File: src/rtl/mult_div_unit.sv
// Multicycle signed multiply/divide unit with architectural Hi/Lo registers.
// MULT is a radix-2 Booth multiplier. DIV is restoring division on magnitudes, followed by a sign fix-up.
module mult_div_unit (
  input  logic        clk,
  input  logic        reset_n,
  input  logic        mult_start,
  input  logic        div_start,
  input  logic [31:0] A,
  input  logic [31:0] B,
  output logic [31:0] Hiout,
  output logic [31:0] Loout,
  output logic        busy,
  output logic        done,
  output logic        div_zero
);

  typedef enum logic [2:0] {
    S_IDLE,
    S_MULT,
    S_DIV,
    S_FIX,
    S_DONE
  } state_t;

  state_t      state;
  state_t      state_next;

  logic [4:0]  count;
  logic        last_iter;

  logic [31:0] mcand;
  logic [64:0] acc;
  logic [32:0] booth_hi;
  logic [32:0] booth_sum;
  logic [64:0] acc_next;

  logic [31:0] rem;
  logic [31:0] quo;
  logic [31:0] dvs;
  logic        q_neg;
  logic        r_neg;
  logic [32:0] div_shift;
  logic [32:0] div_diff;
  logic        div_fits;
  logic [31:0] rem_next;
  logic [31:0] quo_next;
  logic [31:0] hi_fix;
  logic [31:0] lo_fix;

  assign last_iter = (count == 5'd31);

  always_ff @(posedge clk or negedge reset_n) begin
    if (!reset_n) begin
      state <= S_IDLE;
    end else begin
      state <= state_next;
    end
  end

  always_comb begin
    state_next = state;
    busy       = 1'b1;
    done       = 1'b0;
    case (state)
      S_IDLE: begin
        busy = 1'b0;
        if (mult_start) begin
          state_next = S_MULT;
        end else if (div_start) begin
          state_next = (B == 32'd0) ? S_DONE : S_DIV;
        end
      end
      S_MULT:  if (last_iter) state_next = S_DONE;
      S_DIV:   if (last_iter) state_next = S_FIX;
      S_FIX:   state_next = S_DONE;
      S_DONE: begin
        done       = 1'b1;
        state_next = S_IDLE;
      end
      default: state_next = S_IDLE;
    endcase
  end

  // The upper half is one bit wider than the operands, so that A = -2^31 stays exact in the Booth add/sub.
  always_comb begin
    booth_hi = {acc[64], acc[64:33]};
    case (acc[1:0])
      2'b01:   booth_sum = booth_hi + {mcand[31], mcand};
      2'b10:   booth_sum = booth_hi - {mcand[31], mcand};
      default: booth_sum = booth_hi;
    endcase
    acc_next = {booth_sum, acc[32:1]};
  end

  always_comb begin
    div_shift = {rem, quo[31]};
    div_fits  = (div_shift >= {1'b0, dvs});
    div_diff  = div_shift - {1'b0, dvs};
    rem_next  = div_fits ? div_diff[31:0] : div_shift[31:0];
    quo_next  = {quo[30:0], div_fits};
    lo_fix    = q_neg ? (32'd0 - quo) : quo;
    hi_fix    = r_neg ? (32'd0 - rem) : rem;
  end

  // Hi/Lo change only when DONE is entered with a real result, never mid-computation.
  always_ff @(posedge clk or negedge reset_n) begin
    if (!reset_n) begin
      count    <= 5'd0;
      mcand    <= 32'd0;
      acc      <= 65'd0;
      rem      <= 32'd0;
      quo      <= 32'd0;
      dvs      <= 32'd0;
      q_neg    <= 1'b0;
      r_neg    <= 1'b0;
      Hiout    <= 32'd0;
      Loout    <= 32'd0;
      div_zero <= 1'b0;
    end else begin
      case (state)
        S_IDLE: begin
          if (mult_start) begin
            mcand    <= A;
            acc      <= {32'd0, B, 1'b0};
            count    <= 5'd0;
            div_zero <= 1'b0;
          end else if (div_start) begin
            rem      <= 32'd0;
            quo      <= A[31] ? (32'd0 - A) : A;
            dvs      <= B[31] ? (32'd0 - B) : B;
            q_neg    <= A[31] ^ B[31];
            r_neg    <= A[31];
            count    <= 5'd0;
            div_zero <= (B == 32'd0);
          end
        end
        S_MULT: begin
          acc   <= acc_next;
          count <= count + 5'd1;
          if (last_iter) begin
            Hiout <= acc_next[64:33];
            Loout <= acc_next[32:1];
          end
        end
        S_DIV: begin
          rem   <= rem_next;
          quo   <= quo_next;
          count <= count + 5'd1;
        end
        S_FIX: begin
          Hiout <= hi_fix;
          Loout <= lo_fix;
        end
        default: begin
        end
      endcase
    end
  end

endmodule
File: config.mk
export PLATFORM = ihp-sg13g2
export DESIGN_NAME = mult_div_unit
export DESIGN_NICKNAME = d
export VERILOG_FILES = /design/src/rtl/mult_div_unit.sv
export SDC_FILE = /design/constraint.sdc
export NUM_CORES = 1
export LEC_CHECK = 0
export BUFFER_PORTS_ARGS = -buffer_cell sg13g2_buf_2
export CELL_PAD_IN_SITES_DETAIL_PLACEMENT = 1
export CELL_PAD_IN_SITES_GLOBAL_PLACEMENT = 1
export CORE_MARGIN = 17
export CORE_UTILIZATION = 25
export CTS_CLUSTER_SIZE = 8
export DETAILED_ROUTE_END_ITERATION = 8
export PLACE_DENSITY = 0.57
export SKIP_CTS_REPAIR_TIMING = 1
export SYNTH_ARGS = -nofsm -noshare
export SYNTH_HDL_FRONTEND = slang
export SYNTH_SLANG_ARGS = --single-unit
File: constraint.sdc
create_clock -name clk -period 5 [get_ports clk]
set_input_delay 0.25 -clock clk [delete_from_list [all_inputs] [get_ports clk]]
set_output_delay 0.25 -clock clk [all_outputs]
set_load 0.02 [all_outputs]
==> flow_summary.yaml, run 1 <==
timing:
  drv_fanout: 0
  setup_ws_ns: 0.485
  skew_ns: 0.00864
  hold_viol_final: 0
  fin_tns_setup_ns: 0
  slew_headroom_pct: 71.3
  fin_crit_ns: 4.52
  tightestPinTransition_ns: 0.719
  setup_viol: 0
  rsz0062_at_grt: "false"
  fmax_mhz: 221
  finalCritPeriodShare_pct: 90.3
  drv_slew: 0
die:
  dieArea_um2: 166000
  die_w_um: 408
  num_io_pins: 135
  core_area_um2: 138000
  start_util_pct: 25.3
  rows: 98
  die_y_um: 408
  taps: 0
critical_path:
  worstPathArrival_ns: 4.67
  r2r_slack_ns: 0.48
  cp_data_required_time_ns: 5.16
  critPathMaxFanout: 8
  criticalPathCategory: "reg2reg"
  startpoint_type: "register"
  ff2ff_path_depth: 25
  endpoint_kind: "register"
routing:
  vias_per_cell: 6.56
  metal4_length_um: 1060
  postRouteAntennaNets: 0
  drc_errors: 0
  routed_wl_um: 93300
  wl_metal2_um: 49300
  wl_per_cell_um: 35.7
  first_pass_iters: 4
  metal3_length_um: 42900
  drtIter0Drc: 836
  route.vias.total: 17100
synthesis:
  yosys.area.top_type: "dfrbpq_1"
  syn_avg_cell_area_um2: 13.8
  syn_nets: 2605
  ys_seq_area_share_pct: 37.5
  synth-seq-cells: 268
  synth_area_leaders: "dfrbpq_1 (38%), o21ai_1 (10%), xnor2_1 (7.6%)"
  syn-cell-area_um2: 35000
  synth_warnings: 1
  synth_cell_type_count: 39
  synthCells: 2537
  netlist.area_leader.share_pct: 37.5
place:
  portBuffers: 134
  dp_hpwl_um: 76700
  post-place-ws_ns: 0.627
  routabilityCongestion: 0.493
power:
  switchingPower_mw: 5.27
  power_frac_seq_pct: 36.9
  leakagePower_nw: 6270
  power_density_nw_per_um2: 359
  ir_worst_vdd_v: 0.0151
  p_total_mw: 13.3
  p_clk_share_pct: 16.3
  swShare_pct: 39.5
  p_int_mw: 8.05
  p_comb_share_pct: 46.8
clocking:
  clockRootBuffer: "buf_16"
  cts_tree: "done"
  cts.reportedPaths.clkPinSlew_ns: 0.03
  numCtsBuffers: 43
  clkSinkCount: 268
  h-tree-depth: 3
  clock_latency_ns: 0.28
  clockBufferDepth: 3
grt:
  grt_pass1_wl_um: 139000
  grt_pass1_vias: 18200
  grt_overflow: 0
  grt_antenna_before_repair: 0
  grt_usage_pct: 7.19
  grt_max_degree: 9
worst_hold_path:
  whs_path_depth: 3
  hp-class: "in2reg"
layout:
  synthToLayoutAreaGrowth_pct: 6.26
  n_antenna_cell: 0
  drive_above_1_share_pct: 8.16
  n_fill_cell: 10300
  fin_nets: 2674
run:
  drv_cap: 0
status:
  outcome: "complete, no violations"
==> Yosys cell counts <==
cell type / instances
o21ai_1: 398
nand2_1: 289
dfrbpq_1: 268
buf_1: 257
nor2_1: 199
xnor2_1: 183
inv_1: 104
xor2_1: 98
nand3_1: 89
a21oi_1: 88
a221oi_1: 66
nand2b_1: 63
nor2b_1: 56
nor3_1: 55
a22oi_1: 50
and2_1: 39
buf_2: 31
buf_4: 26
mux2_1: 25
or2_1: 24
a21o_1: 22
nand4_1: 17
or3_1: 17
and3_1: 11
buf_8: 11
a21oi_2: 7
nor4_1: 7
nand3b_1: 6
nor2_2: 6
and4_1: 4
nor3_2: 4
nor4_2: 4
or4_1: 4
nand2b_2: 3
nand2_2: 2
a21o_2: 1
buf_16: 1
inv_2: 1
or2_2: 1
==> through the flow <==
stage                     utilization (%)  hold WS, ns  instances  cell area (um2)
after floorplan                         -        0.270       2537            35000
after global placement               25.2        0.282       2561            34900
after detailed placement             25.2        0.285       2561            34900
after CTS                            26.9        0.106       2611            37200
after global routing                 26.9       0.0979       2611            37200
final                                26.9        0.170       2611            37200
==> cell families (layout without fill, tap and decap cells) <==
logic type	Yosys count	count (layout)	share of synthesized area (%)
XOR/XNOR	281	281	11.7
multiplexers	25	25	1.30
AO/OA/AOI/OAI	632	632	18.0
buffers and inverters	431	505	9.73
flip-flops	268	268	37.5
AND/OR/NAND/NOR	900	900	21.7
==> power by group through the flow <==
stage	registers [mW]	clock network [mW]	logic [mW]
after floorplan	4.57	0	4.94
final	4.92	2.17	6.24
after detailed placement	4.96	0	6.25
after global placement	4.93	0	6.12
after global routing	5.03	2.27	7.00
after CTS	4.94	2.18	6.29
==> final timing paths <==
| check | endpoint | startpoint |
|---|---|---|
| min in group asynchronous | dvs[20] | reset_n |
| worst max register to register | acc[64] | mcand[1] |
| worst min register to register | count[3] | count[3] |
| max in group asynchronous | mcand[17] | reset_n |
| worst max-delay path | acc[64] | mcand[1] |
| worst min-delay path | mcand[4] | A[4] |
==> cell usage in the layout (no fill, tap or decap), types with 22 or more instances in the layout <==
master,netlist,routed
a22oi_1,50,50
dfrbpq_1,268,268
a221oi_1,66,66
a21o_1,22,22
xnor2_1,183,183
o21ai_1,398,398
nand3_1,89,89
nand2b_1,63,63
mux2_1,25,25
and2_1,39,39
buf_2,31,134
buf_16,1,49
or2_1,24,24
xor2_1,98,98
a21oi_1,88,88
nor3_1,55,55
nor2_1,199,199
nand2_1,289,289
buf_1,257,216
nor2b_1,56,56
inv_1,104,104
==> final cells by class <==
cell class	count	area [um2]	area share [%]
inverter	105	573	1.54
clock buffer	49	2220	5.98
timing repair buffer	350	2780	7.49
sequential	268	13100	35.3
multi-input combinational	1838	18400	49.6
clock inverter	1	10.9	0.0293
==> critical path, cell delays in order, from the launching register on <==
cell and delay [ns]:
dfrbpq_1 0.24, nor4_2 0.34, and4_1 0.30, buf_1 0.22, nand3_1 0.29, nand2_1 0.11
xnor2_1 0.19, xnor2_1 0.14, o21ai_1 0.12, o21ai_1 0.17, a21oi_2 0.09, o21ai_1 0.21
nor2_2 0.08, o21ai_1 0.14, a221oi_1 0.18, o21ai_1 0.18, a21o_2 0.16, a22oi_1 0.09
o21ai_1 0.14, a21oi_2 0.09, o21ai_1 0.33, a22oi_1 0.15, nor2_1 0.13, a21oi_1 0.06
nor3_1 0.13, a21o_1 0.11
==> layer usage <==
metal | GRT usage, % | vias to the layer above | part of all wire (%)
Metal5 | 0 | - | 0.0054
Metal3 | 12.1 | 187 | 46
Metal4 | 0.0201 | 2 | 1.1
Metal2 | 17.1 | 8157 | 53
Metal1 | - | 8774 | -
==> flip-flops by register name, summed over array words and instances, names as in the netlist <==
| register | count |
|---|---|
| acc | 65 |
| Hiout | 32 |
| Loout | 32 |
| dvs | 32 |
| mcand | 32 |
| quo | 32 |
| rem | 32 |
| count | 5 |
| state | 3 |
| div_zero | 1 |
| q_neg | 1 |
| r_neg | 1 |
(Power assumes the default switching activity.)
==> run 2: changes to the inputs <==
CORE_UTILIZATION = 49   (was 25)
PLACE_DENSITY = 0.93   (was 0.57)
SETUP_SLACK_MARGIN = 0.1   (was unset)
==> run 2 against run 1 <==
Compared with the run above:
- critical path depth is 3 higher
- routed wire length is essentially flat
- total power is 0.51% higher
- critical endpoint is now Hiout[31]
- design area is 0.17% lower
- highest routed layer unchanged
- sequential cell count unchanged
- global-route usage is 5.9 points higher
- clock power shrank 8%
- count of clock-buffer cells in the layout stayed put
- clock skew grew 0.0032 ns
- combinational power increased by 3%
==> flow_summary.yaml, run 2 (same netlist as run 1, synthesis figures left out) <==
layout:
  largest-register: "acc"
  final_util_pct: 52.6
  synthToLayoutAreaGrowth_pct: 6.08
  final_cell_mix: "o21ai_1 (398), nand2_1 (289), dfrbpq_1 (268), buf_1 (233), nor2_1 (199)"
  largest_reg_flops: 65
  drive_above_1_share_pct: 8.14
  fin_nets: 2692
  layout_commonest_cell: "o21ai_1"
  stdcell_count: 2629
  n_antenna_cell: 0
timing:
  setup_viol: 0
  finalCritPeriodShare_pct: 92.4
  drv_fanout: 0
  slew_headroom_pct: 78.6
  fin_crit_ns: 4.62
  fin_tns_setup_ns: 0
  fmax_mhz: 216
  drv_slew: 0
  tightestPinTransition_ns: 0.537
  skew_ns: 0.0119
  hold_viol_final: 0
  rsz0062_at_grt: "false"
  setup_ws_ns: 0.381
routing:
  drc_errors: 0
  vias_per_cell: 7.23
  first_pass_iters: 5
  routed_wl_um: 93300
  wl_per_cell_um: 35.5
  drtIter0Drc: 1632
  route.vias.total: 19000
  postRouteAntennaNets: 0
die:
  taps: 0
  start_util_pct: 49.6
  dieArea_um2: 90700
  core_area_um2: 70500
  rows: 70
  die_y_um: 301
  die_w_um: 301
  num_io_pins: 135
clocking:
  clockRootBuffer: "buf_8"
  cts.reportedPaths.clkPinSlew_ns: 0.03
  h-tree-depth: 3
  clockBufferDepth: 3
  numCtsBuffers: 43
  clkSinkCount: 268
  clock_latency_ns: 0.32
  cts_tree: "done"
worst_hold_path:
  worstHoldStart: "A[13]"
  hp-class: "in2reg"
status:
  outcome: "complete, no violations"
grt:
  grt_usage_pct: 13.1
  grt_antenna_before_repair: 0
  grt_pass1_wl_um: 140000
  grt_max_degree: 9
  grt_overflow: 0
  grt_pass1_vias: 18400
critical_path:
  endpoint_kind: "register"
  r2r_slack_ns: 0.38
  crit_top_cell: "o21ai_1"
  reg2reg_to: "Hiout[31]"
  startpoint_type: "register"
  crit_end: "Hiout[31]"
  slowest_delay_ns: 0.27
  cp_data_required_time_ns: 5.18
  criticalPathCategory: "reg2reg"
  worstPathArrival_ns: 4.80
  crit_path_top_delay_cell: "dfrbpq_1"
  ff2ff_path_depth: 28
  critPathMaxFanout: 8
  critPathLaunch: "acc[1]"
  r2r-start: "acc[1]"
power:
  leakagePower_nw: 2000
  ir_worst_vdd_v: 0.00668
  p_comb_share_pct: 47.9
  swShare_pct: 40.7
  power_density_nw_per_um2: 361
  switchingPower_mw: 5.45
  power_frac_seq_pct: 37.2
  p_clk_share_pct: 14.9
  p_int_mw: 7.95
place:
  post-place-ws_ns: 0.553
  dp.cells: 2570
  portBuffers: 134
  dp_hpwl_um: 70400
  routabilityCongestion: 0.551
run:
  drv_cap: 0
==> run 2: layer usage <==
metal / up-vias / routed length, um / global-route usage [%]
Metal5: - / 101 / 0
Metal4: 8 / 6980 / 1.24
Metal3: 921 / 36700 / 18.1
Metal2: 9270 / 49500 / 35.1
Metal1: 8803 / - / -
==> run 2: power groups by stage <==
stage / registers (mW) / logic, mW / clock network, mW
2_1_floorplan: 4.57 / 4.94 / 0
3_3_place_gp: 4.93 / 5.76 / 0
3_5_place_dp: 4.97 / 6.09 / 0
4_1_cts: 4.97 / 6.28 / 1.99
5_1_grt: 5.07 / 6.99 / 2.07
6_report: 4.98 / 6.42 / 2.00
==> run 2: through the flow <==
stage / instance area, um2 / hold WS (ns) / total power, mW
after floorplan: 35000 / 0.270 / 9.51
after global routing: 37100 / 0.112 / 14.1
final: 37100 / 0.133 / 13.4
after global placement: 35000 / 0.284 / 10.7
after CTS: 37000 / 0.104 / 13.2
after detailed placement: 35000 / 0.293 / 11.1
==> run 2: worst min path at each step <==
stage	slack (ns)	cells past startpoint	end
after detailed placement	0.29	1	count[3]
after CTS	0.10	2	div_zero
after global placement	0.28	2	div_zero
final	0.13	3	mcand[13]
after floorplan	0.27	1	count[3]
after global routing	0.11	3	mcand[6]
==> run 2: final cells by class <==
cell class	instances	area, um2
repair buffers	368	2920
clock inverters	1	10.9
flip-flops and latches	268	13100
clock buffers	49	2030
inverters	105	573
multi-input cells	1838	18400
fillers	4975	33400
==> run 2: critical path, delay by kind of cell, from the launching register on <==
family	cells	cell delay, ns
AO/OA/AOI/OAI	17	2.47
AND/OR/NAND/NOR	6	0.82
buffers and inverters	4	0.76
flip-flops	1	0.27
XOR/XNOR	1	0.15
==> run 3: changes to the inputs <==
CORE_MARGIN = 25   (was 17)
REMOVE_ABC_BUFFERS = 1   (was unset)
==> run 3 against run 2 <==
Compared with the run above:
- die area is 11% higher
- largest cell class unchanged
- highest routed layer unchanged
- largest power group unchanged
- routed wire length is 9.2% higher
- worst setup slack worse by 0.027 ns
- clock skew is 0.0046 ns higher
- first-iteration DRC count is 30% higher
- design area is 0.22% lower
==> flow_summary.yaml, run 3 (same netlist as run 1, synthesis figures left out) <==
timing:
  skew_ns: 0.0165
  tightestPinTransition_ns: 0.800
  drv_fanout: 0
  rsz0062_at_grt: "false"
  setup_viol: 0
  finalCritPeriodShare_pct: 92.9
  slew_headroom_pct: 68.1
  setup_ws_ns: 0.353
  fmax_mhz: 215
  hold_viol_final: 0
  fin_crit_ns: 4.65
  drv_slew: 0
  fin_tns_setup_ns: 0
power:
  power_density_nw_per_um2: 369
  ir_worst_vdd_v: 0.00624
  leakagePower_nw: 2000
critical_path:
  ff2ff_path_depth: 26
  reg2reg_to: "Hiout[31]"
  criticalPathCategory: "reg2reg"
  r2r-start: "mcand[1]"
  critPathMaxFanout: 8
  startpoint_type: "register"
  worstPathArrival_ns: 4.83
  cp_data_required_time_ns: 5.18
  r2r_slack_ns: 0.35
  endpoint_kind: "register"
routing:
  vias_per_cell: 7.56
  drc_errors: 0
  metal4_length_um: 10700
  drtIter0Drc: 2123
  postRouteAntennaNets: 0
  wl_per_cell_um: 38.9
  first_pass_iters: 5
  wl_metal2_um: 52200
  route.vias.total: 19800
  routed_wl_um: 102000
  metal3_length_um: 38700
layout:
  final_cell_mix: "o21ai_1 (398), nand2_1 (289), dfrbpq_1 (268), buf_1 (219), nor2_1 (199)"
  n_fill_cell: 4934
  layout_commonest_cell: "o21ai_1"
  largest-register: "acc"
  drive_above_1_share_pct: 8.25
  synthToLayoutAreaGrowth_pct: 5.84
  n_antenna_cell: 0
  fin_nets: 2680
  largest_reg_flops: 65
place:
  portBuffers: 134
  routabilityCongestion: 0.509
  post-place-ws_ns: 0.565
  dp_hpwl_um: 70400
worst_hold_path:
  worstHoldStart: "A[4]"
  hp-class: "in2reg"
  whs_path_depth: 3
  whs_endpoint: "mcand[4]"
die:
  rows: 70
  num_io_pins: 135
  core_area_um2: 70500
  start_util_pct: 49.6
  dieArea_um2: 101000
  die_w_um: 317
  die_y_um: 317
  taps: 0
clocking:
  clockRootBuffer: "buf_8"
  cts_tree: "done"
  clock_latency_ns: 0.33
  clkSinkCount: 268
  h-tree-depth: 3
  clockBufferDepth: 3
  cts.reportedPaths.clkPinSlew_ns: 0.03
  numCtsBuffers: 43
run:
  drv_cap: 0
grt:
  grt_max_degree: 9
  grt_pass1_wl_um: 152000
  grt_antenna_before_repair: 0
  grt_overflow: 0
  grt_usage_pct: 12.7
  grt_pass1_vias: 19200
status:
  outcome: "complete, no violations"
## run 3: power by group
group	internal [mW]	switching [mW]
combinational	2.39	4.27
clock	1.29	0.739
sequential	4.25	0.724
## run 3: metrics by stage
step                utilization, %  power (mW)  std cells  area, um2  hold slack, ns
floorplan                        -        9.03       2211      32100           0.270
global placement              49.6        10.7       2563      34900           0.281
detailed placement            49.6        11.0       2563      34900           0.292
CTS                           52.5        13.5       2613      37000           0.119
global route                  52.5        14.3       2617      37000           0.109
finish                        52.5        13.7       2617      37000           0.137
## run 3: layout make-up
| cell class | instances | area [um2] | share of cell area, % |
|---|---|---|---|
| clock inverters | 1 | 10.9 | 0.0294 |
| inverters | 105 | 573 | 1.55 |
| clock buffers | 49 | 2030 | 5.48 |
| flip-flops and latches | 268 | 13100 | 35.5 |
| repair buffers | 356 | 2830 | 7.65 |
| multi-input cells | 1838 | 18400 | 49.8 |
## run 3: worst max-delay path by stage
stage	cells after the start	endpoint	slack [ns]	start
after floorplan	25	Hiout[30]	0.45	acc[1]
after global placement	26	Hiout[30]	0.85	mcand[1]
after detailed placement	25	Hiout[30]	0.56	mcand[1]
after CTS	25	Hiout[30]	0.46	mcand[1]
after global routing	26	Hiout[31]	0.08	mcand[1]
final	26	Hiout[31]	0.35	mcand[1]
## run 3: per-layer routing
layer	global-route usage [%]	vias to the layer above	share of wire (%)
Metal5	0	-	0.23
Metal2	34.0	9625	51
Metal4	1.92	28	10
Metal3	16.9	1358	38
Metal1	-	8783	-
## run 3: worst max-delay path, stage by stage (launching register included)
cell	delay [ns]
dfrbpq_1	0.25
nor4_2	0.32
and4_1	0.28
buf_1	0.21
and4_1	0.27
or2_1	0.13
xnor2_1	0.28
nor3_1	0.14
nor4_1	0.17
o21ai_1	0.12
a21oi_2	0.09
o21ai_1	0.13
nor2_2	0.09
o21ai_1	0.12
a221oi_1	0.33
o21ai_1	0.20
a21o_2	0.18
a22oi_1	0.13
o21ai_1	0.14
a21oi_2	0.11
o21ai_1	0.08
buf_2	0.11
nand2_1	0.05
o21ai_1	0.06
a221oi_1	0.25
or3_1	0.19
a22oi_1	0.08
